This run uses the ASAP7 PDK with modified .lib files. The gates' delay, capacitance and power values were changed, so the results differ from those of the original ASAP7. The other PDK files (.lef, .gds, wire RC) are unchanged.

`config.mk`:
```
export PLATFORM = asap7
export DESIGN_NAME = fir_avg_out_stage
export DESIGN_NICKNAME = d
export VERILOG_FILES = /design/src/rtl/fir_avg_pkg.sv /design/src/rtl/fir_avg_fifo.sv /design/src/rtl/fir_avg_out_stage.sv
export SDC_FILE = /design/constraint.sdc
export NUM_CORES = 1
export LEC_CHECK = 0
export BUFFER_PORTS_ARGS = -buffer_cell BUFx3_ASAP7_75t_R
export CAP_MARGIN = 20
export CORE_MARGIN = 2
export CORE_UTILIZATION = 56
export CORNER = TC
export DETAILED_ROUTE_END_ITERATION = 8
export GPL_ROUTABILITY_DRIVEN = 0
export PLACE_DENSITY_LB_ADDON = 0.12
export SETUP_SLACK_MARGIN = 30.0
export SLEW_MARGIN = 20
export SYNTH_ARGS = -nofsm -noshare
export SYNTH_HDL_FRONTEND = slang
export SYNTH_SLANG_ARGS = --single-unit
export TC_NLDM_LIB_FILES = /design/modified/asap7sc7p5t_AO_RVT_TT_nldm_211120.lib /design/modified/asap7sc7p5t_INVBUF_RVT_TT_nldm_220122.lib /design/modified/asap7sc7p5t_OA_RVT_TT_nldm_211120.lib /design/modified/asap7sc7p5t_SIMPLE_RVT_TT_nldm_211120.lib /design/modified/asap7sc7p5t_SEQ_RVT_TT_nldm_220123.lib
```
`constraint.sdc`:
```
# times in ps, capacitances in fF
create_clock -name clk -period 1180 [get_ports clk]
set_clock_uncertainty 10 [all_clocks]
set_input_delay 236 -clock clk [delete_from_list [all_inputs] [get_ports clk]]
set_output_delay 236 -clock clk [all_outputs]
set_load 1 [all_outputs]
```
`src/rtl/fir_avg_pkg.sv`:
```
// ============================================================================
//  Module   : fir_avg_pkg
//  Brief    : Shared constants, level type and rounding helper for the FIR
//             averaging output stage.
//  Revision : 1.0 - initial release
// ============================================================================
`default_nettype none

package fir_avg_pkg;

  localparam int FIR_W      = 16;
  localparam int FIFO_DEPTH = 4;
  localparam int RND        = 2;

  typedef logic [$clog2(FIFO_DEPTH):0] level_t;

  // (s + 2) >>> 2 at FIR_W+3 bits, keeping the low FIR_W bits of the quotient
  function automatic logic signed [FIR_W-1:0] round_div4(input logic signed [FIR_W+1:0] s);
    logic [FIR_W+2:0] w_sum;
    w_sum = {s[FIR_W+1], s} + (FIR_W+3)'(RND);
    return w_sum[FIR_W+1:2];
  endfunction

endpackage

`default_nettype wire

```
`src/rtl/fir_avg_fifo.sv`:
```
// ============================================================================
//  Module   : fir_avg_fifo
//  Brief    : Small synchronous FIFO; pointers and occupancy reset, storage not.
//  Revision : 1.0 - initial release
// ============================================================================
`default_nettype none

module fir_avg_fifo #(
  parameter int w     = 16,
  parameter int DEPTH = 4
) (
  input  logic                     clk,
  input  logic                     rst,
  input  logic                     i_push,
  input  logic                     i_pop,
  input  logic [w-1:0]             i_wdata,
  output logic [w-1:0]             o_rdata,
  output logic                     o_full,
  output logic                     o_empty,
  output logic [$clog2(DEPTH):0]   o_level
);

  localparam int c_ADDR_W = $clog2(DEPTH);

  logic [w-1:0]        r_mem [DEPTH];
  logic [c_ADDR_W-1:0] r_wptr;
  logic [c_ADDR_W-1:0] r_rptr;
  logic [c_ADDR_W:0]   r_level;

  // Pointers wrap naturally because DEPTH is a power of two
  always_ff @(posedge clk or posedge rst) begin
    if (rst) begin
      r_wptr  <= '0;
      r_rptr  <= '0;
      r_level <= '0;
    end else begin
      if (i_push) r_wptr <= r_wptr + c_ADDR_W'(1);
      if (i_pop)  r_rptr <= r_rptr + c_ADDR_W'(1);
      if (i_push && !i_pop)
        r_level <= r_level + (c_ADDR_W+1)'(1);
      else if (!i_push && i_pop)
        r_level <= r_level - (c_ADDR_W+1)'(1);
    end
  end

  always_ff @(posedge clk) begin
    if (i_push) r_mem[r_wptr] <= i_wdata;
  end

  assign o_empty = (r_level == '0);
  assign o_full  = (r_level == (c_ADDR_W+1)'(DEPTH));
  assign o_level = r_level;
  assign o_rdata = o_empty ? '0 : r_mem[r_rptr];

endmodule

`default_nettype wire

```
`src/rtl/fir_avg_out_stage.sv`:
```
// ============================================================================
//  Module   : fir_avg_out_stage
//  Brief    : Rounds the 4-tap FIR running sum to an average, drops warm-up
//             samples, buffers results behind valid/ready, flags overflow.
//  Revision : 1.0 - initial release
// ============================================================================
`default_nettype none

module fir_avg_out_stage
  import fir_avg_pkg::*;
#(
  parameter int w      = 16,
  parameter int DEPTH  = 4,
  parameter int WARMUP = 4
) (
  input  logic                     clk,
  input  logic                     reset,
  input  logic signed [w+1:0]      s,
  input  logic                     s_valid,
  output logic signed [w-1:0]      avg,
  output logic                     avg_valid,
  input  logic                     avg_ready,
  output logic [$clog2(DEPTH):0]   level,
  output logic                     ovf,
  input  logic                     clr_ovf
);

  // Sized so WARMUP itself is representable, including WARMUP = 0
  localparam int c_WCNT_W = $clog2(WARMUP + 2);

  logic [c_WCNT_W-1:0] r_warm_cnt;
  logic                r_ovf;
  logic                w_warm_done;
  logic                w_push_req;
  logic                w_push;
  logic                w_pop;
  logic                w_drop;
  logic                w_full;
  logic                w_empty;
  logic [w-1:0]        w_rdata;
  logic signed [w-1:0] w_avg_in;

  assign w_warm_done = (r_warm_cnt == c_WCNT_W'(WARMUP));

  always_ff @(posedge clk or posedge reset) begin
    if (reset)
      r_warm_cnt <= '0;
    else if (s_valid && !w_warm_done)
      r_warm_cnt <= r_warm_cnt + c_WCNT_W'(1);
  end

  if (w == FIR_W) begin : g_pkg_round
    assign w_avg_in = round_div4(s);
  end else begin : g_generic_round
    logic [w+2:0] w_sum;
    assign w_sum    = {s[w+1], s} + (w+3)'(RND);
    assign w_avg_in = w_sum[w+1:2];
  end

  // A full FIFO still accepts a push when the head leaves on the same edge
  assign w_pop      = !w_empty && avg_ready;
  assign w_push_req = s_valid && w_warm_done;
  assign w_drop     = w_push_req && w_full && !w_pop;
  assign w_push     = w_push_req && !w_drop;

  always_ff @(posedge clk or posedge reset) begin
    if (reset)
      r_ovf <= 1'b0;
    else if (w_drop)
      r_ovf <= 1'b1;
    else if (clr_ovf)
      r_ovf <= 1'b0;
  end

  fir_avg_fifo #(
    .w     (w),
    .DEPTH (DEPTH)
  ) u_fifo (
    .clk     (clk),
    .rst     (reset),
    .i_push  (w_push),
    .i_pop   (w_pop),
    .i_wdata (w_avg_in),
    .o_rdata (w_rdata),
    .o_full  (w_full),
    .o_empty (w_empty),
    .o_level (level)
  );

  assign avg       = w_rdata;
  assign avg_valid = !w_empty;
  assign ovf       = r_ovf;

endmodule

`default_nettype wire
```
`asap7_excerpts/config.mk`:
```
# Excerpt of asap7/config.mk
# A value set with ?= is a default, which the design's own settings replace.
export DONT_USE_CELLS          = *x1p*_ASAP7* *xp*_ASAP7*
export DONT_USE_CELLS          += SDF* ICG*
export IO_PLACER_H             ?= M4
export IO_PLACER_V             ?= M5
export MIN_ROUTING_LAYER       ?= M2
export MIN_CLK_ROUTING_LAYER   ?= M4
export MAX_ROUTING_LAYER       ?= M7
```
`asap7_excerpts/tech.lef`:
```
# Excerpt of asap7/lef/asap7_tech_1x_201209.lef
LAYER M1
  TYPE ROUTING ;
  DIRECTION VERTICAL ;
  PITCH 0.036 ;
  WIDTH 0.018 ;
END M1
LAYER M2
  TYPE ROUTING ;
  DIRECTION HORIZONTAL ;
  WIDTH 0.018 ;
  PITCH 0.045 0.036 ;
END M2
LAYER M3
  TYPE ROUTING ;
  DIRECTION VERTICAL ;
  PITCH 0.036 ;
  WIDTH 0.018 ;
END M3
LAYER M4
  TYPE ROUTING ;
  DIRECTION HORIZONTAL ;
  PITCH 0.048 ;
  WIDTH 0.024 ;
END M4
LAYER M5
  TYPE ROUTING ;
  DIRECTION VERTICAL ;
  PITCH 0.048 ;
  WIDTH 0.024 ;
END M5
LAYER M6
  TYPE ROUTING ;
  DIRECTION HORIZONTAL ;
  PITCH 0.064 ;
  WIDTH 0.032 ;
END M6
LAYER M7
  TYPE ROUTING ;
  DIRECTION VERTICAL ;
  PITCH 0.064 ;
  WIDTH 0.032 ;
  TYPE ROUTING ;
  DIRECTION VERTICAL ;
END M7
# Excerpt of asap7/lef/asap7sc7p5t_28_R_1x_220121a.lef
SITE asap7sc7p5t
  CLASS CORE ;
  SIZE 0.054 BY 0.270 ;
END asap7sc7p5t
```
`asap7_excerpts/setRC.tcl`:
```
# Excerpt of asap7/setRC.tcl
# kohm/um and fF/um, for estimates until the routed wires are extracted.
set_layer_rc -layer M2 -resistance 4.62311E-02 -capacitance 1.84542E-01
set_layer_rc -layer M3 -resistance 3.63251E-02 -capacitance 1.53955E-01
set_layer_rc -layer M4 -resistance 2.03083E-02 -capacitance 1.89434E-01
set_layer_rc -layer M5 -resistance 1.93005E-02 -capacitance 1.71593E-01
set_layer_rc -layer M6 -resistance 1.18619E-02 -capacitance 1.76146E-01
set_layer_rc -layer M7 -resistance 1.25311E-02 -capacitance 1.47030E-01
set_wire_rc -signal -resistance 3.23151E-02 -capacitance 1.73323E-01
set_wire_rc -clock -resistance 5.13971E-02 -capacitance 1.44549E-01
```
`asap7_excerpts/modified/cells.lib`:
```
/* modified .lib (not the original values) */
/* Excerpt of the modified library that the flow read. It holds, for a selection of cell families,
   the type with the most instances after synthesis (run 1). It also covers part of the worst setup
   path after synthesis (run 1). Some of that path's arcs have their delay table, with only the
   index points near the path's slews and loads. Where several tables fit an arc's edges, the
   slowest sets its delay; tables that set no delay on this path are left out. Further tables are
   examples, with their first few index points only. Units and nominal conditions, the same in each
   file, are given once. Everything else is left out. */
/* /design/modified/asap7sc7p5t_AO_RVT_TT_nldm_211120.lib (modified) */
library (asap7sc7p5t_AO_RVT_TT_nldm_211120) {
  delay_model : table_lookup;
  capacitive_load_unit (1,ff);
  leakage_power_unit : "1pW";
  time_unit : "1ps";
  voltage_unit : "1V";
  nom_voltage : 0.7;
  lu_table_template (delay_template_7x7_x1) {
    variable_1 : input_net_transition;
    variable_2 : total_output_net_capacitance;
  }
  cell (AOI21x1_ASAP7_75t_R) {
    area : 0.11664;
    leakage_power () {
      value : 107.915;
    }
    pin (Y) {
      direction : output;
      function : "(!A1 * !B) + (!A2 * !B)";
      timing () {
        related_pin : "A1";
        timing_sense : negative_unate;
        timing_type : combinational;
        cell_rise (delay_template_7x7_x1) {
          index_1 ("5, 10");
          index_2 ("0.36, 0.72");
          values ( \
            "16.2013, 19.2311", \
            "18.6742, 21.6753" \
          );
        }
      }
    }
    pin (A1) {
      direction : input;
      capacitance : 1.11252;
    }
    pin (A2) {
      direction : input;
      capacitance : 0.963289;
    }
    pin (B) {
      direction : input;
      capacitance : 1.13437;
    }
  }
}
/* /design/modified/asap7sc7p5t_INVBUF_RVT_TT_nldm_220122.lib (modified) */
library (asap7sc7p5t_INVBUF_RVT_TT_nldm_211120) {
  lu_table_template (delay_template_7x7_x1) {
    variable_1 : input_net_transition;
    variable_2 : total_output_net_capacitance;
  }
  cell (BUFx2_ASAP7_75t_R) {
    area : 0.0729;
    leakage_power () {
      value : 135.062;
    }
    pin (Y) {
      direction : output;
      function : "A";
      timing () {
        related_pin : "A";
        timing_sense : positive_unate;
        timing_type : combinational;
        cell_rise (delay_template_7x7_x1) {
          index_1 ("40, 80, 160, 320");
          index_2 ("5.76, 11.52, 23.04");
          values ( \
            "70.5335, 92.4861, 135.841", \
            "84.7685, 106.839, 150.296", \
            "103.924, 126.048, 169.551", \
            "129.197, 151.439, 194.583" \
          );
        }
      }
    }
    pin (A) {
      direction : input;
      capacitance : 0.662506;
    }
  }
  cell (INVx1_ASAP7_75t_R) {
    area : 0.04374;
    leakage_power () {
      value : 84.412;
    }
    pin (Y) {
      direction : output;
      function : "!A";
      timing () {
        related_pin : "A";
        timing_sense : negative_unate;
        timing_type : combinational;
        cell_rise (delay_template_7x7_x1) {
          index_1 ("5, 10, 20");
          index_2 ("0.72, 1.44");
          values ( \
            "11.6731, 16.6317", \
            "14.7019, 19.6309", \
            "19.5925, 25.8039" \
          );
        }
      }
    }
    pin (A) {
      direction : input;
      capacitance : 0.787309;
    }
  }
}
/* /design/modified/asap7sc7p5t_OA_RVT_TT_nldm_211120.lib (modified) */
library (asap7sc7p5t_OA_RVT_TT_nldm_211120) {
  lu_table_template (delay_template_7x7_x1) {
    variable_1 : input_net_transition;
    variable_2 : total_output_net_capacitance;
  }
  power_lut_template (power_template_7x7_x1) {
    variable_1 : input_transition_time;
    variable_2 : total_output_net_capacitance;
  }
  cell (OA211x2_ASAP7_75t_R) {
    area : 0.11664;
    pin (Y) {
      direction : output;
      function : "(A1 * B * C) + (A2 * B * C)";
      timing () {
        related_pin : "B";
        timing_sense : positive_unate;
        timing_type : combinational;
        when : "(A1 * A2 * C)";
        cell_fall (delay_template_7x7_x1) {
          index_1 ("10, 20, 40");
          index_2 ("1.44, 2.88");
          values ( \
            "60.0417, 66.6313", \
            "65.4214, 71.9792", \
            "77.7963, 84.2674" \
          );
        }
      }
    }
    pin (A1) {
      direction : input;
      capacitance : 0.47833;
    }
    pin (A2) {
      direction : input;
      capacitance : 0.50657;
    }
    pin (B) {
      direction : input;
      capacitance : 0.385936;
    }
    pin (C) {
      direction : input;
      capacitance : 0.396365;
    }
  }
  cell (OA21x2_ASAP7_75t_R) {
    area : 0.10206;
    leakage_power () {
      value : 161.818;
    }
    pin (Y) {
      direction : output;
      function : "(A1 * B) + (A2 * B)";
      timing () {
        related_pin : "A2";
        timing_sense : positive_unate;
        timing_type : combinational;
        cell_fall (delay_template_7x7_x1) {
          index_1 ("20, 40");
          index_2 ("1.44, 2.88");
          values ( \
            "46.0693, 51.7144", \
            "55.8797, 61.5573" \
          );
        }
      }
      internal_power () {
        related_pin : "B";
        when : "(!A1 * A2)";
        rise_power (power_template_7x7_x1) {
          index_1 ("5, 10");
          index_2 ("1.44, 2.88, 5.76");
          values ( \
            "0.248866, 0.260893, 0.273094", \
            "0.243561, 0.255225, 0.267738" \
          );
        }
      }
    }
    pin (A1) {
      direction : input;
      capacitance : 0.54359;
    }
    pin (A2) {
      direction : input;
      capacitance : 0.573193;
    }
    pin (B) {
      direction : input;
      capacitance : 0.561201;
    }
  }
}
/* /design/modified/asap7sc7p5t_SIMPLE_RVT_TT_nldm_211120.lib (modified) */
library (asap7sc7p5t_SIMPLE_RVT_TT_nldm_211120) {
  lu_table_template (delay_template_7x7_x1) {
    variable_1 : input_net_transition;
    variable_2 : total_output_net_capacitance;
  }
  power_lut_template (power_template_7x7_x1) {
    variable_1 : input_transition_time;
    variable_2 : total_output_net_capacitance;
  }
  cell (AND2x2_ASAP7_75t_R) {
    area : 0.08748;
    leakage_power () {
      value : 155.777;
    }
    pin (Y) {
      direction : output;
      function : "(A * B)";
      timing () {
        related_pin : "A";
        timing_sense : positive_unate;
        timing_type : combinational;
        cell_rise (delay_template_7x7_x1) {
          index_1 ("5, 10");
          index_2 ("1.44, 2.88");
          values ( \
            "28.4513, 33.6977", \
            "30.2248, 35.4554" \
          );
        }
      }
    }
    pin (A) {
      direction : input;
      capacitance : 0.434993;
    }
    pin (B) {
      direction : input;
      capacitance : 0.47369;
    }
  }
  cell (FAx1_ASAP7_75t_R) {
    area : 0.20412;
    leakage_power () {
      value : 350.112;
    }
    pin (CON) {
      direction : output;
      function : "(!A * !B) + (!A * !CI) + (!B * !CI)";
      timing () {
        related_pin : "A";
        timing_sense : negative_unate;
        timing_type : combinational;
        cell_rise (delay_template_7x7_x1) {
          index_1 ("5, 10, 20");
          index_2 ("0.72, 1.44, 2.88");
          values ( \
            "26.0353, 33.6726, 48.8638", \
            "28.2039, 35.9141, 51.0867", \
            "32.0844, 39.785, 55.018" \
          );
        }
      }
    }
    pin (SN) {
      direction : output;
      function : "(A * B * !CI) + (A * !B * CI) + (!A * B * CI) + (!A * !B * !CI)";
    }
    pin (A) {
      direction : input;
      capacitance : 1.64426;
    }
    pin (B) {
      direction : input;
      capacitance : 1.79704;
    }
    pin (CI) {
      direction : input;
      capacitance : 1.34501;
    }
  }
  cell (NAND2x1_ASAP7_75t_R) {
    area : 0.08748;
    leakage_power () {
      value : 92.1479;
    }
    pin (Y) {
      direction : output;
      function : "(!A) + (!B)";
      timing () {
        related_pin : "B";
        timing_sense : negative_unate;
        timing_type : combinational;
        cell_fall (delay_template_7x7_x1) {
          index_1 ("40, 80, 160, 320");
          index_2 ("0.72, 1.44, 2.88");
          values ( \
            "22.3234, 29.2356, 40.0791", \
            "27.6473, 37.0011, 51.9353", \
            "33.3374, 46.0536, 66.5448", \
            "37.3728, 54.9306, 82.4437" \
          );
        }
      }
      internal_power () {
        related_pin : "B";
        rise_power (power_template_7x7_x1) {
          index_1 ("5, 10");
          index_2 ("0.72, 1.44, 2.88");
          values ( \
            "0.255941, 0.266123, 0.274369", \
            "0.245872, 0.253849, 0.263076" \
          );
        }
      }
    }
    pin (A) {
      direction : input;
      capacitance : 1.35655;
    }
    pin (B) {
      direction : input;
      capacitance : 1.35675;
    }
  }
  cell (NOR3x1_ASAP7_75t_R) {
    area : 0.16038;
    leakage_power () {
      value : 82.4437;
    }
    pin (Y) {
      direction : output;
      function : "(!A * !B * !C)";
      timing () {
        related_pin : "A";
        timing_sense : negative_unate;
        timing_type : combinational;
        cell_rise (delay_template_7x7_x1) {
          index_1 ("5, 10");
          index_2 ("0.72, 1.44, 2.88");
          values ( \
            "13.5618, 17.9836, 26.573", \
            "15.5549, 20.0994, 28.625" \
          );
        }
      }
    }
    pin (A) {
      direction : input;
      capacitance : 1.50006;
    }
    pin (B) {
      direction : input;
      capacitance : 1.45716;
    }
    pin (C) {
      direction : input;
      capacitance : 1.40813;
    }
  }
  cell (OR3x1_ASAP7_75t_R) {
    area : 0.08748;
    leakage_power () {
      value : 132.374;
    }
    pin (Y) {
      direction : output;
      function : "(A) + (B) + (C)";
      timing () {
        related_pin : "A";
        timing_sense : positive_unate;
        timing_type : combinational;
        cell_rise (delay_template_7x7_x1) {
          index_1 ("5, 10");
          index_2 ("0.72, 1.44, 2.88");
          values ( \
            "23.5493, 28.966, 39.2598", \
            "26.5153, 31.9218, 42.2318" \
          );
        }
      }
    }
    pin (A) {
      direction : input;
      capacitance : 0.526443;
    }
    pin (B) {
      direction : input;
      capacitance : 0.492225;
    }
    pin (C) {
      direction : input;
      capacitance : 0.49248;
    }
  }
  cell (TIEHIx1_ASAP7_75t_R) {
    area : 0.04374;
    leakage_power () {
      value : 0.938211;
    }
    pin (H) {
      direction : output;
      function : "1";
    }
  }
  cell (XNOR2x2_ASAP7_75t_R) {
    area : 0.16038;
    leakage_power () {
      value : 231.806;
    }
    pin (Y) {
      direction : output;
      function : "(A * B) + (!A * !B)";
      timing () {
        related_pin : "A";
        timing_sense : positive_unate;
        timing_type : combinational;
        when : "B";
        cell_rise (delay_template_7x7_x1) {
          index_1 ("5, 10");
          index_2 ("1.44, 2.88");
          values ( \
            "42.6772, 49.8796", \
            "44.9274, 52.1289" \
          );
        }
      }
    }
    pin (A) {
      direction : input;
      capacitance : 0.894843;
    }
    pin (B) {
      direction : input;
      capacitance : 0.86512;
    }
  }
}
/* /design/modified/asap7sc7p5t_SEQ_RVT_TT_nldm_220123.lib (modified) */
library (asap7sc7p5t_SEQ_RVT_TT_nldm_220123) {
  lu_table_template (delay_template_7x7) {
    variable_1 : input_net_transition;
    variable_2 : total_output_net_capacitance;
  }
  power_lut_template (passive_power_template_7x1) {
    variable_1 : input_transition_time;
  }
  cell (DFFASRHQNx1_ASAP7_75t_R) {
    area : 0.37908;
    pin (QN) {
      direction : output;
      function : "IQN";
      timing () {
        related_pin : "CLK";
        timing_sense : non_unate;
        timing_type : rising_edge;
        cell_rise (delay_template_7x7) {
          index_1 ("5, 10, 20");
          index_2 ("1.44, 2.88");
          values ( \
            "111.816, 128.703", \
            "115.227, 132.126", \
            "121.905, 138.786" \
          );
        }
      }
    }
    pin (CLK) {
      direction : input;
      capacitance : 0.453641;
    }
    pin (D) {
      direction : input;
      capacitance : 0.550445;
    }
    pin (RESETN) {
      direction : input;
      capacitance : 0.724994;
    }
    pin (SETN) {
      direction : input;
      capacitance : 1.05786;
    }
    ff (IQN,IQNN) {
      clear : "!SETN";
      clocked_on : "CLK";
      next_state : "!D";
      preset : "!RESETN";
    }
  }
  cell (DFFHQNx1_ASAP7_75t_R) {
    area : 0.2916;
    leakage_power () {
      value : 319.334;
    }
    pin (QN) {
      direction : output;
      function : "IQN";
    }
    pin (CLK) {
      direction : input;
      capacitance : 0.465241;
      internal_power () {
        when : "(!D * !QN)";
        fall_power (passive_power_template_7x1) {
          index_1 ("5, 10");
          values ( \
            "0.780418, 0.775751" \
          );
        }
      }
    }
    pin (D) {
      direction : input;
      capacitance : 0.547646;
    }
    ff (IQN,IQNN) {
      clocked_on : "CLK";
      next_state : "!D";
    }
  }
}
```
(results with the modified .lib)
=== Word level (Yosys, flattened, before mapping) ===
Memories as Yosys holds them, arrays and structs flattened.
Cells that the tools add are included.

* Register bits after elaboration: 11
* Latch bits: 0
* Memory bits (writable): 64
* ROM bits: 0
* Input bits: 23
* Output and inout port bits: 21
* Logic and storage cells: 37
* Memories kept: 1

* Add/sub/neg operators: 6
* Multiply operators: 0
* Divide/modulo/power cells: 0
* Order comparisons: 0
* Equal/unequal tests: 2
* Shifts and indexed selects: 0
* Mux-type cells: 7
* Bitwise logic cells: 0
* Reductions and logical operators: 16

{| class="wikitable"
|+ Memory list
! name !! depth !! width !! read ports !! clocked after memory_dff !! wr ports !! line !! source
|-
| u_fifo.r_mem || 4 || 16 || 1 || 0 || 1 || fir_avg_fifo.sv:25 || <nowiki>logic [w-1:0] r_mem [DEPTH];</nowiki>
|}

{| class="wikitable"
|+ Operator list
! operator !! number
|-
| 18-bit by 3-bit adder with 18-bit output (second input constant) || 1
|-
| 16-bit 2-to-1 mux || 1
|-
| 1-bit logical AND || 8
|-
| 3-bit by 1-bit adder with 3-bit output (second input constant) || 2
|-
| 3-bit equality test (second input constant) || 2
|-
| 3-bit 2-to-1 mux || 2
|-
| 1-bit logical NOT || 5
|-
| 2-bit by 1-bit adder with 2-bit output (second input constant) || 2
|-
| 1-bit 2-to-1 mux || 4
|-
| 2-bit nonzero test || 2
|-
| 3-bit logical NOT || 1
|-
| 3-bit by 1-bit subtractor with 3-bit output (second input constant) || 1
|}

=== Logic depth before layout (Yosys ltp) ===
Gate-level depths: netlist (run 1).

* Depth after elaboration: 11
* Mapped depth: 9
* Depth with buffers taken out: 8

=== Modules after synthesis ===
From an unflattened synthesis (run 1), not the netlist that was laid out.

* Cell total of the unflattened synthesis: 428
* Area total of the unflattened synthesis: 57.678 um^2

{| class="wikitable"
|+ By module, submodules not included
! module !! instances !! cells each !! area each (um^2) !! sequential area each (um^2)
|-
| fir_avg_fifo || 1 || 370 || 49.718 || 21.316
|-
| fir_avg_out_stage || 1 || 58 || 7.961 || 1.516
|}

=== Worst setup path after synthesis (run 1) ===
Ideal clock, no wire load.

* Kind: register to output
* From: register u_fifo.r_rptr[0]
* To: output avg[1]
* Arrival time: 472.3 ps
* Data required time: 934.0 ps
* Path slack: 461.7 ps
* Cell stages (with the launch flop): 6
* Path buffers: 2
* Cell sequence: DFFASRHQNx1 BUFx2 BUFx2 NAND2x1 OA211x2 OA21x2

* Longest elaborated chain between the ends: 2

{| class="wikitable"
|+ Ends and longest elaborated chain
! element !! line !! source
|-
| from (decl) || fir_avg_fifo.sv:27 || <nowiki>logic [c_ADDR_W-1:0] r_rptr;</nowiki>
|-
| from (signal assigned) || fir_avg_fifo.sv:38 || <nowiki>if (i_pop) r_rptr <= r_rptr + c_ADDR_W'(1);</nowiki>
|-
| memory read 4 x 16 bit || - ||
|-
| 16-bit 2-to-1 mux || fir_avg_fifo.sv:53 || <nowiki>assign o_rdata = o_empty ? '0 : r_mem[r_rptr];</nowiki>
|-
| to (decl) || fir_avg_out_stage.sv:20 || <nowiki>output logic signed [w-1:0] avg,</nowiki>
|}

No other way between the ends.

=== Worst setup path in the final report (run 1) ===
* From: register u_fifo.r_level[1] (netlist: u_fifo.o_level[1])
* To: output avg[14]

* Longest elaborated chain between the ends: 2

{| class="wikitable"
|+ Ends and longest elaborated chain
! element !! line !! source
|-
| from (decl) || fir_avg_fifo.sv:28 || <nowiki>logic [c_ADDR_W:0] r_level;</nowiki>
|-
| from (signal assigned) || fir_avg_fifo.sv:40 || <nowiki>r_level <= r_level + (c_ADDR_W+1)'(1);</nowiki>
|-
| from (signal assigned) || fir_avg_fifo.sv:42 || <nowiki>r_level <= r_level - (c_ADDR_W+1)'(1);</nowiki>
|-
| 3-bit logical NOT || fir_avg_fifo.sv:50 || <nowiki>assign o_empty = (r_level == '0);</nowiki>
|-
| 16-bit 2-to-1 mux || fir_avg_fifo.sv:53 ||
|}

No other way between the ends.

=== Use of the excerpt's cells after synthesis (run 1) ===
{| class="wikitable"
|+ Cells by type
! cell type !! number !! area of all instances (um^2)
|-
| NAND2x1 || 66 || 5.774
|-
| DFFHQNx1 || 64 || 18.662
|-
| OA21x2 || 46 || 4.695
|-
| INVx1 || 46 || 2.012
|-
| AND2x2 || 41 || 3.587
|-
| AOI21x1 || 34 || 3.966
|-
| OA211x2 || 32 || 3.732
|-
| XNOR2x2 || 20 || 3.208
|-
| BUFx2 || 16 || 1.166
|-
| DFFASRHQNx1 || 11 || 4.170
|-
| OR3x1 || 4 || 0.350
|-
| FAx1 || 1 || 0.204
|-
| NOR3x1 || 1 || 0.160
|-
| TIEHIx1 || 1 || 0.044
|-
| types not in the excerpt (16) || 49 || 5.365
|-
| total || 432 || 57.095
|}

=== Worst setup path after synthesis (run 1), arc by arc ===
Ideal clock, no wire load.

* Kind: register to output
* Clock arrival at the launching flip-flop: 0.0 ps

{| class="wikitable"
|+ Arc by arc
! cell type !! arc !! edge in and out !! input slew (ps) !! fanout !! output load (fF) !! arc delay (ps) !! arrival at the output (ps)
|-
| DFFASRHQNx1 || CLK->QN || rise->rise || 0.0 || 3 || 1.99 || 114.8 || 114.8
|-
| BUFx2 || A->Y || rise->rise || 61.9 || 10 || 10.22 || 95.4 || 210.2
|-
| BUFx2 || A->Y || rise->rise || 92.8 || 10 || 13.55 || 117.6 || 327.8
|-
| NAND2x1 || B->Y || rise->fall || 120.7 || 1 || 0.38 || 25.3 || 353.1
|-
| OA211x2 || B->Y || fall->fall || 38.7 || 1 || 0.57 || 73.1 || 426.1
|-
| OA21x2 || A2->Y || fall->fall || 23.6 || 1 || 1.00 || 46.1 || 472.3
|}

* Arrival time: 472.3 ps
* Data required time: 934.0 ps
* Path slack: 461.7 ps

(results with the modified .lib)
==> flow_metrics.env, run 1 <==
export IMPL_status="complete, no violations"
export IMPL_synth_seq_area_share_pct=40.0
export IMPL_synth_seq_cells=75
export IMPL_finalWorstSetupSlack_ps=224
export IMPL_grt_max_degree=67
export IMPL_wl_m3_um=500
export IMPL_critPathArrivalTime_ps=710
export IMPL_highest_layer="M5"
export IMPL_layout_drive_gt1_share_pct=42.7
export IMPL_power_density_mw_per_mm2=8090
export IMPL_synth_cells=432
export IMPL_fp_dieW_um=14.1
export IMPL_yosysWarnings=1
export IMPL_synth_top_cell_area_share_pct=32.7
export IMPL_synthTopCellsByArea="DFFHQNx1 33%, NAND2x1 10%, OA21x2 8.2%"
export IMPL_netlist_area_um2=57.1
export IMPL_cts_hold_buf=0
export IMPL_path_cells="NAND3x1, BUFx3, OA21x2, BUFx3"
export IMPL_dp_hpwl_um=717
export IMPL_final_antenna_net_count=0
export IMPL_drv_slew=0
export IMPL_first_iter_violations=62
export IMPL_wirelength_um=1030
export IMPL_dpl_worst_slack_ps=371
export IMPL_crit_path_end_kind="output port"
export IMPL_fin_tns_setup_ps=0
export IMPL_rsz0062_at_grt="no"
export IMPL_grt_usage_pct=6.48
export IMPL_cts_setup_buffers=0
export IMPL_ctsLongestPathBuffers=2
export IMPL_wl_m2_um=404
export IMPL_grt_pass1_wl_um=1660
export IMPL_yosysTopAreaCell="DFFHQNx1"
export IMPL_first_pass_iters=4
export IMPL_grt_overflow=0
export IMPL_wl_per_cell_um=1.87
export IMPL_cts_tree="built"
export IMPL_crit_buf_inv=2
export IMPL_num_vias=3794
export IMPL_h_tree_depth=3
export IMPL_fmax_ghz=1.05
export IMPL_grt_pass1_vias=3500
export IMPL_start_util_pct=58.5
export IMPL_avgSynthCellArea_um2=0.132
export IMPL_route_m4_wl_um=77
export IMPL_stdcell_count=552
export IMPL_critPathLaunchType="flop"
export IMPL_cts_made_buffers=9
export IMPL_drc=0
export IMPL_root_buffer="BUFx2"
export IMPL_crit_type="reg2out"
export IMPL_die_h_um=14.1
export IMPL_dpl_cell_area_um2=61.6
export IMPL_critPathMostFrequentCell="BUFx3"
export IMPL_fin_area_um2=63.2
export IMPL_clkTransAtPathRegs_ps=67
export IMPL_fin_nets=500
export IMPL_period_minus_slack_ps=956
export IMPL_clk_latency_ps=137
export IMPL_final_hold_viol_count=0
export IMPL_timing_final_crit_share_pct=81.0
export IMPL_cpMaxStageDelayCell="DFFASRHQNx1"
export IMPL_slew_headroom_pct=20.3
export IMPL_cts_resized=0
export IMPL_rows=36
export IMPL_placed_cells=537
export IMPL_cp_required_ps=934
export IMPL_cp_max_fo=11
export IMPL_clkSinkCount=75
export IMPL_ir_worst_vdd_uv=2940
export IMPL_final_common_cell="NAND2x1"
export IMPL_num_io_pins=44
export IMPL_crit_path_max_incr_delay_ps=207
export IMPL_setup_viol=0
export IMPL_n_antenna_cell=0
export IMPL_via_per_inst=6.87
export IMPL_p_leak_nw=59.0
export IMPL_mostFrequentLayoutCells="66 x NAND2x1, 64 x DFFHQNx1, 48 x BUFx3"
export IMPL_die_area_um2=199
export IMPL_min_path_type="in2reg"
export IMPL_synth_cell_types=30
export IMPL_cap_violations=0
export IMPL_io_buffers=42
export IMPL_synthToLayoutAreaGrowth_pct=10.6
export IMPL_cp_top_family="flip-flops"
export IMPL_worst_slew_pin_transition_ps=255
export IMPL_design_core_area_um2=97.6
layout make-up:
class	instances	area, µm²
Fill cell	550	34.5
Multi-Input combinational cell	284	29.8
Sequential cell	75	22.8
Timing Repair Buffer	49	4.34
Tap cell	72	2.10
Inverter	46	2.01
Clock buffer	15	1.55
Tie cell	11	0.481
stage by stage:
| stage | utilization, % | hold slack [ps] | power, mW |
|---|---|---|---|
| floorplan | - | 102 | 0.395 |
| global route | 64.7 | 58.5 | 0.528 |
| finish | 64.7 | 79.1 | 0.511 |
| detailed placement | 63.1 | 110 | 0.455 |
| global placement | 63.1 | 108 | 0.453 |
| CTS | 64.7 | 72.0 | 0.514 |
per-layer routing:
metal  global-route usage (%)  vias up
M7                          0        -
M6                          0        0
M5                       2.73        0
M4                       1.66       47
M3                       13.0      173
M2                       14.2     2061
M1                          -     1513
synthesized netlist by cell type, drive strengths merged:
master      n
AND2       41
AND3        7
AND4       13
AND5        3
AO21        4
AOI21      34
AOI211      1
BUF        26
DFFASRHQN  11
DFFHQN     64
FA          1
INV        46
NAND2      66
NAND3       1
NOR2        1
NOR3        1
OA21       46
OA211      32
OA33        1
OAI21       3
OAI22       1
OR3         4
OR4         3
TIEHI       1
XNOR2      20
XOR2        1
worst paths after layout:
path / startpoint / depth (start not counted) / end / slack, ps
setup / recovery: u_fifo.o_level[1]$_DFFE_PP0P_ / 4 / avg[14] / 224
hold / removal: clr_ovf / 2 / ovf$_DFFE_PP0P_ / 79
hold reg to reg: u_fifo.r_mem[2][4]$_DFFE_PP_ / 1 / u_fifo.r_mem[2][4]$_DFFE_PP_ / 105
setup reg to reg: u_fifo.o_level[0]$_DFFE_PP0P_ / 6 / u_fifo.r_mem[1][15]$_DFFE_PP_ / 386
min in group asynchronous: reset / 2 / ovf$_DFFE_PP0P_ / 85
max in group asynchronous: reset / 2 / u_fifo.r_wptr[1]$_DFFE_PP0P_ / 1022
state kept, by name, summed over array words and instances, names as in the netlist:
| name | count |
|---|---|
| ovf | 1 |
| r_warm_cnt | 3 |
| u_fifo.o_level | 3 |
| u_fifo.r_mem | 64 |
| u_fifo.r_rptr | 2 |
| u_fifo.r_wptr | 2 |
kinds of logic (layout without fill, tap and decap cells):
kind of cell	count (synthesis)	in the layout	synth area share (%)
other	1	11	0.0766
XOR/XNOR	21	21	5.90
AO/OA/AOI/OAI	122	122	23.7
flip-flops	75	75	40.0
buffers and inverters	72	110	7.66
AND/OR/NAND/NOR	140	140	22.3
adder cells (fa/ha/maj)	1	1	0.358
power breakdown:
group	internal (mW)	switching, mW
logic	0.161	0.0812
clock network	0.0375	0.0254
registers	0.181	0.0252
No activity file was read; power rests on OpenSTA's default activity.
==> inputs of run 2 (changes only) <==
- clock period: 1180 -> 880 ps (I/O delays scaled with it)
(results with the modified .lib)
==> run 2 against run 1 <==
Setup slack worse by 170 ps. Cell count is 1.3% higher. Routed wire length is 0.58% lower. Largest cell class unchanged.
==> flow_metrics.env, run 2 (synthesis results as in run 1) <==
export IMPL_largest_reg_flops=64
export IMPL_grt_overflow=0
export IMPL_critPathArrivalTime_ps=639
export IMPL_final_antenna_net_count=0
export IMPL_fin_nets=506
export IMPL_wirelength_um=1030
export IMPL_p_switching_mw=0.179
export IMPL_cts_tree="built"
export IMPL_clkTransAtPathRegs_ps=71
export IMPL_status="complete, no violations"
export IMPL_ir_worst_vdd_uv=3220
export IMPL_grt_pass1_wl_um=1660
export IMPL_clk_latency_ps=138
export IMPL_die_area_um2=199
export IMPL_grt_pass1_vias=3448
export IMPL_rsz0062_at_grt="no"
export IMPL_num_vias=3806
export IMPL_stdcell_count=559
export IMPL_wl_m2_um=410
export IMPL_cts_made_buffers=9
export IMPL_setup_viol=0
export IMPL_rr_endpoint="u_fifo.r_mem[1][15]$_DFFE_PP_"
export IMPL_fillCellCount=538
export IMPL_min_path_type="in2reg"
export IMPL_clkSinkCount=75
export IMPL_root_buffer="BUFx2"
export IMPL_grt_max_degree=67
export IMPL_regMostFlops="u_fifo.r_mem"
export IMPL_worstHoldPathCells=2
export IMPL_crit_type="reg2out"
export IMPL_r2r_start="u_fifo.o_level[0]$_DFFE_PP0P_"
export IMPL_crit_path_end_kind="output port"
export IMPL_grt_usage_pct=6.30
export IMPL_timing_final_crit_share_pct=93.8
export IMPL_slew_headroom_pct=28.8
export IMPL_fin_util_pct=65.2
export IMPL_multiInputGateArea_um2=29.8
export IMPL_io_buffers=42
export IMPL_p_sw_share_pct=26.2
export IMPL_final_hold_viol_count=0
export IMPL_p_leak_nw=59.8
export IMPL_cap_violations=0
export IMPL_rows=36
export IMPL_fp_dieW_um=14.1
export IMPL_power_density_mw_per_mm2=10800
export IMPL_pwr_share_comb_pct=48.9
export IMPL_first_iter_violations=91
export IMPL_rr_worst_depth=7
export IMPL_hp_start="clr_ovf"
export IMPL_route_m4_wl_um=73
export IMPL_worst_slew_pin_transition_ps=228
export IMPL_cp_max_fo=66
export IMPL_num_io_pins=44
export IMPL_first_pass_iters=3
export IMPL_regArea_um2=22.8
export IMPL_ctsLongestPathBuffers=2
export IMPL_layout_drive_gt1_share_pct=43.5
export IMPL_h_tree_depth=3
export IMPL_holdPathEnd="ovf$_DFFE_PP0P_"
export IMPL_fmax_ghz=1.21
export IMPL_p_int_mw=0.505
export IMPL_critPathLaunchType="flop"
export IMPL_cp_required_ps=694
export IMPL_period_minus_slack_ps=825
export IMPL_r2r_setup_slack_ps=156
export IMPL_cts_hold_buf=0
export IMPL_via_per_inst=6.81
export IMPL_mostFrequentLayoutCells="66 x NAND2x1, 64 x DFFHQNx1, 53 x BUFx3"
export IMPL_final_common_cell="NAND2x1"
export IMPL_die_h_um=14.1
export IMPL_synthToLayoutAreaGrowth_pct=11.4
export IMPL_wl_per_cell_um=1.83
export IMPL_fin_tns_setup_ps=0
export IMPL_drc=0
export IMPL_dp_hpwl_um=701
export IMPL_n_antenna_cell=0
export IMPL_wl_m3_um=511
export IMPL_start_util_pct=58.5
export IMPL_p_seq_share_pct=40.2
export IMPL_placed_cells=538
export IMPL_design_core_area_um2=97.6
export IMPL_drv_slew=0
export IMPL_clockPowerShare_pct=10.8
==> run 2: changes by cell type in the layout (fill, tap and decap cells not counted), sizes merged <==
| cell | previous run | this run |
|---|---|---|
| BUF | 64 | 68 |
| INV | 46 | 49 |
==> run 2: how the worst max path moves through the flow <==
stage                                         end                           from  slack, ps
detailed placement  u_fifo.o_level[2]$_DFFE_PP0P_                        s_valid        180
finish                                    avg[12]   u_fifo.r_rptr[0]$_DFFE_PP0P_         55
global route                              avg[12]   u_fifo.r_rptr[0]$_DFFE_PP0P_         40
floorplan           u_fifo.o_level[2]$_DFFE_PP0P_  u_fifo.o_level[1]$_DFFE_PP0P_        196
global placement    u_fifo.o_level[2]$_DFFE_PP0P_                        s_valid        188
CTS                                       avg[15]  u_fifo.o_level[1]$_DFFE_PP0P_         45
==> run 2: critical path: stages, from the launching register on <==
cell and delay, ps:
DFFASRHQNx1 151, BUFx10 103, NAND2x1 67, OA211x2 60, OA21x2 43, BUFx3 38
==> run 2: power groups by stage <==
| stage | sequential [mW] | clock, mW | combinational, mW |
|---|---|---|---|
| floorplan | 0.282 | 0 | 0.248 |
| global placement | 0.283 | 0 | 0.325 |
| detailed placement | 0.284 | 0 | 0.327 |
| CTS | 0.277 | 0.0748 | 0.328 |
| global route | 0.279 | 0.0780 | 0.349 |
| finish | 0.275 | 0.0740 | 0.335 |
==> run 2: cell type report <==
cell class | instances | area share, %
Clock buffer | 13 | 1.88
Clock inverter | 3 | 0.275
Inverter | 46 | 3.16
Multi-Input combinational cell | 284 | 46.9
Sequential cell | 75 | 35.9
Tap cell | 72 | 3.30
Tie cell | 11 | 0.756
Timing Repair Buffer | 55 | 7.84
==> run 2: timing repair <==
item / in CTS / in global routing
endpoints found under the setup margin: 0 / 16
endpoints found under the hold margin: 0 / 0
setup buffers: 0 / 5
gates resized for setup: 0 / 2
==> run 2: per-layer routing <==
layer  track usage (%)  up-vias  part of all wire (%)
M1                   -     1526                     -
M2                14.5     2078                    40
M3                12.6      164                    50
M4                1.64       38                   7.1
M5                1.87        0                   2.8
M6                   0        0                     0
M7                   0        -                     0
==> run 2: through the flow <==
step	total power, mW	hold WS, ps	setup WS, ps	cell area (µm²)
global placement	0.608	108	188	61.8
global route	0.706	0.967	40.3	63.6
CTS	0.680	10.1	45.3	63.1
floorplan	0.530	102	196	57.5
finish	0.684	16.6	54.9	63.6
detailed placement	0.611	109	180	61.8
==> inputs of run 3 (changes only) <==
- ABC_AREA: not set -> 1
(results with the modified .lib)
==> run 3 against run 2 <==
Clock power shrank 10%. Largest power group unchanged. Critical path type unchanged. Area after synthesis is 2.2% lower. Global-route usage grew 0.47 points. Largest cell class unchanged. Design area shrank 2.9%. Critical path depth did not move.
==> flow_metrics.env, run 3 <==
export IMPL_path_cells="BUFx5, AO21x1, AO21x1, AOI21x1, BUFx3"
export IMPL_pwr_share_comb_pct=48.9
export IMPL_slew_headroom_pct=49.5
export IMPL_p_leak_nw=57.1
export IMPL_synth_cells=408
export IMPL_rows=36
export IMPL_async_flop_share_pct=14.7
export IMPL_num_vias=3680
export IMPL_dp_hpwl_um=754
export IMPL_p_sw_share_pct=27.6
export IMPL_drv_slew=0
export IMPL_final_antenna_net_count=0
export IMPL_layout_drive_gt1_share_pct=36.6
export IMPL_clkTransAtPathRegs_ps=72
export IMPL_status="complete, no violations"
export IMPL_dpl_cell_area_um2=60.2
export IMPL_synth_seq_area_share_pct=40.9
export IMPL_yosysMostFrequentCell="AO21x1"
export IMPL_root_buffer="BUFx2"
export IMPL_synth_main_ff_cell="DFFHQNx1"
export IMPL_crit_path_end_kind="output port"
export IMPL_wl_per_cell_um=1.99
export IMPL_die_area_um2=196
export IMPL_grt_pass1_wl_um=1710
export IMPL_critPathArrivalTime_ps=635
export IMPL_timing_final_crit_share_pct=93.3
export IMPL_grt_max_degree=33
export IMPL_start_util_pct=58.2
export IMPL_fin_tns_setup_ps=0
export IMPL_cp_top_family="buffers and inverters"
export IMPL_grt_pass1_vias=3497
export IMPL_design_core_area_um2=96.1
export IMPL_clockPowerShare_pct=9.9
export IMPL_p_switching_mw=0.185
export IMPL_first_pass_iters=3
export IMPL_setup_viol=0
export IMPL_cts_made_buffers=9
export IMPL_h_tree_depth=3
export IMPL_regMostFlops="u_fifo.r_mem"
export IMPL_critPathLaunchType="flop"
export IMPL_period_minus_slack_ps=821
export IMPL_yosysTopAreaCell="DFFHQNx1"
export IMPL_placed_cells=518
export IMPL_rsz0062_at_grt="no"
export IMPL_crit_buf_inv=2
export IMPL_cpMaxStageDelayCell="DFFASRHQNx1"
export IMPL_p_seq_share_pct=41.2
export IMPL_synth_top_cell_area_share_pct=33.4
export IMPL_ys_top_cells_by_count="76 x AO21x1, 64 x DFFHQNx1, 52 x AOI21x1"
export IMPL_synthToLayoutAreaGrowth_pct=10.6
export IMPL_min_path_type="in2reg"
export IMPL_n_antenna_cell=0
export IMPL_clk_latency_ps=140
export IMPL_fin_area_um2=61.8
export IMPL_crit_type="reg2out"
export IMPL_fin_nets=484
export IMPL_grt_overflow=0
export IMPL_stdcell_count=537
export IMPL_netlist_area_um2=55.9
export IMPL_power_density_mw_per_mm2=10800
export IMPL_cts_tree="built"
export IMPL_ctsLongestPathBuffers=2
export IMPL_via_per_inst=6.85
export IMPL_final_hold_viol_count=0
export IMPL_drc=0
export IMPL_grt_usage_pct=6.77
export IMPL_p_int_mw=0.485
export IMPL_clkSinkCount=75
export IMPL_final_common_cell="AO21x1"
export IMPL_avgSynthCellArea_um2=0.137
export IMPL_num_io_pins=44
export IMPL_yosysWarnings=1
export IMPL_worst_slew_pin_transition_ps=162
export IMPL_synth_cell_types=30
export IMPL_largest_reg_flops=64
export IMPL_fmax_ghz=1.22
export IMPL_fin_util_pct=64.3
export IMPL_critPathMostFrequentCell="AO21x1"
export IMPL_r2r_setup_slack_ps=207
export IMPL_wirelength_um=1070
export IMPL_cap_violations=0
export IMPL_ir_worst_vdd_uv=3590
export IMPL_synth_seq_cells=75
export IMPL_synthTopCellsByArea="DFFHQNx1 33%, AO21x1 12%, AOI21x1 11%"
export IMPL_fp_dieW_um=14.0
export IMPL_io_buffers=42
export IMPL_mostFrequentLayoutCells="76 x AO21x1, 64 x DFFHQNx1, 53 x BUFx3"
export IMPL_first_iter_violations=56
export IMPL_die_h_um=14.0
export IMPL_crit_path_max_incr_delay_ps=160
export IMPL_cp_required_ps=694
export IMPL_cp_max_fo=32
run 3: kinds of logic (layout without fill, tap and decap cells):
family                   Yosys count  after routing  synth area share, %
adder cells (fa/ha/maj)            1              1                0.365
XOR/XNOR                          19             19                 5.46
buffers and inverters             52             99                 7.36
AND/OR/NAND/NOR                  104            104                 17.3
flip-flops                        75             75                 40.9
other                              1             11               0.0783
AO/OA/AOI/OAI                    156            156                 28.6
run 3: area by class of cell:
type                            count  area [µm²]
Inverter                           28        1.41
Clock inverter                      3       0.190
Sequential cell                    75        22.8
Multi-Input combinational cell    280        28.9
Fill cell                         532        34.2
Tie cell                           11       0.481
Clock buffer                       13        1.04
Tap cell                           72        2.10
Timing Repair Buffer               55        4.87
run 3: through the flow:
stage / power (mW) / setup WS, ps / hold slack, ps
after floorplan: 0.527 / 226 / 99.3
after global placement: 0.605 / 191 / 102
after detailed placement: 0.609 / 186 / 103
after CTS: 0.671 / 30.9 / 10.4
after global routing: 0.692 / 32.0 / 2.12
final: 0.670 / 58.8 / 15.7
run 3: power groups by stage:
stage | Sequential, mW | Clock, mW | Combinational (mW)
after global placement | 0.283 | 0 | 0.321
final | 0.276 | 0.0663 | 0.328
after floorplan | 0.282 | 0 | 0.245
after detailed placement | 0.285 | 0 | 0.324
after CTS | 0.276 | 0.0667 | 0.328
after global routing | 0.279 | 0.0695 | 0.343
run 3: layer usage:
metal  routed length (µm)  track usage [%]  vias to the layer above
M3                    510             13.1                      169
M2                    415             15.4                     2024
M6                      0                0                        0
M7                      0                0                        -
M4                    102             1.98                       35
M1                      -                -                     1452
M5                     42             2.46                        0
run 3: path summary, 6_finish.rpt:
path                                                endpoint                           from  cells after the start
worst max-delay path                                 avg[12]   u_fifo.r_rptr[1]$_DFFE_PP0P_                      5
min in group asynchronous                    ovf$_DFFE_PP0P_                          reset                      2
worst max register to register  u_fifo.r_mem[2][1]$_DFFE_PP_  u_fifo.o_level[1]$_DFFE_PP0P_                      8
worst min-delay path                         ovf$_DFFE_PP0P_                        clr_ovf                      2
max in group asynchronous       u_fifo.r_wptr[0]$_DFFE_PP0P_                          reset                      2
worst min register to register  u_fifo.r_mem[3][1]$_DFFE_PP_   u_fifo.r_mem[3][1]$_DFFE_PP_                      1
run 3: what timing repair did:
action                                  in CTS  in global routing
setup buffers                                1                  2
hold buffers                                 0                  0
resized for setup                            0                  5
endpoints found under the hold margin        0                  0
endpoints found under the setup margin      12                 17
cloned                                       0                  0
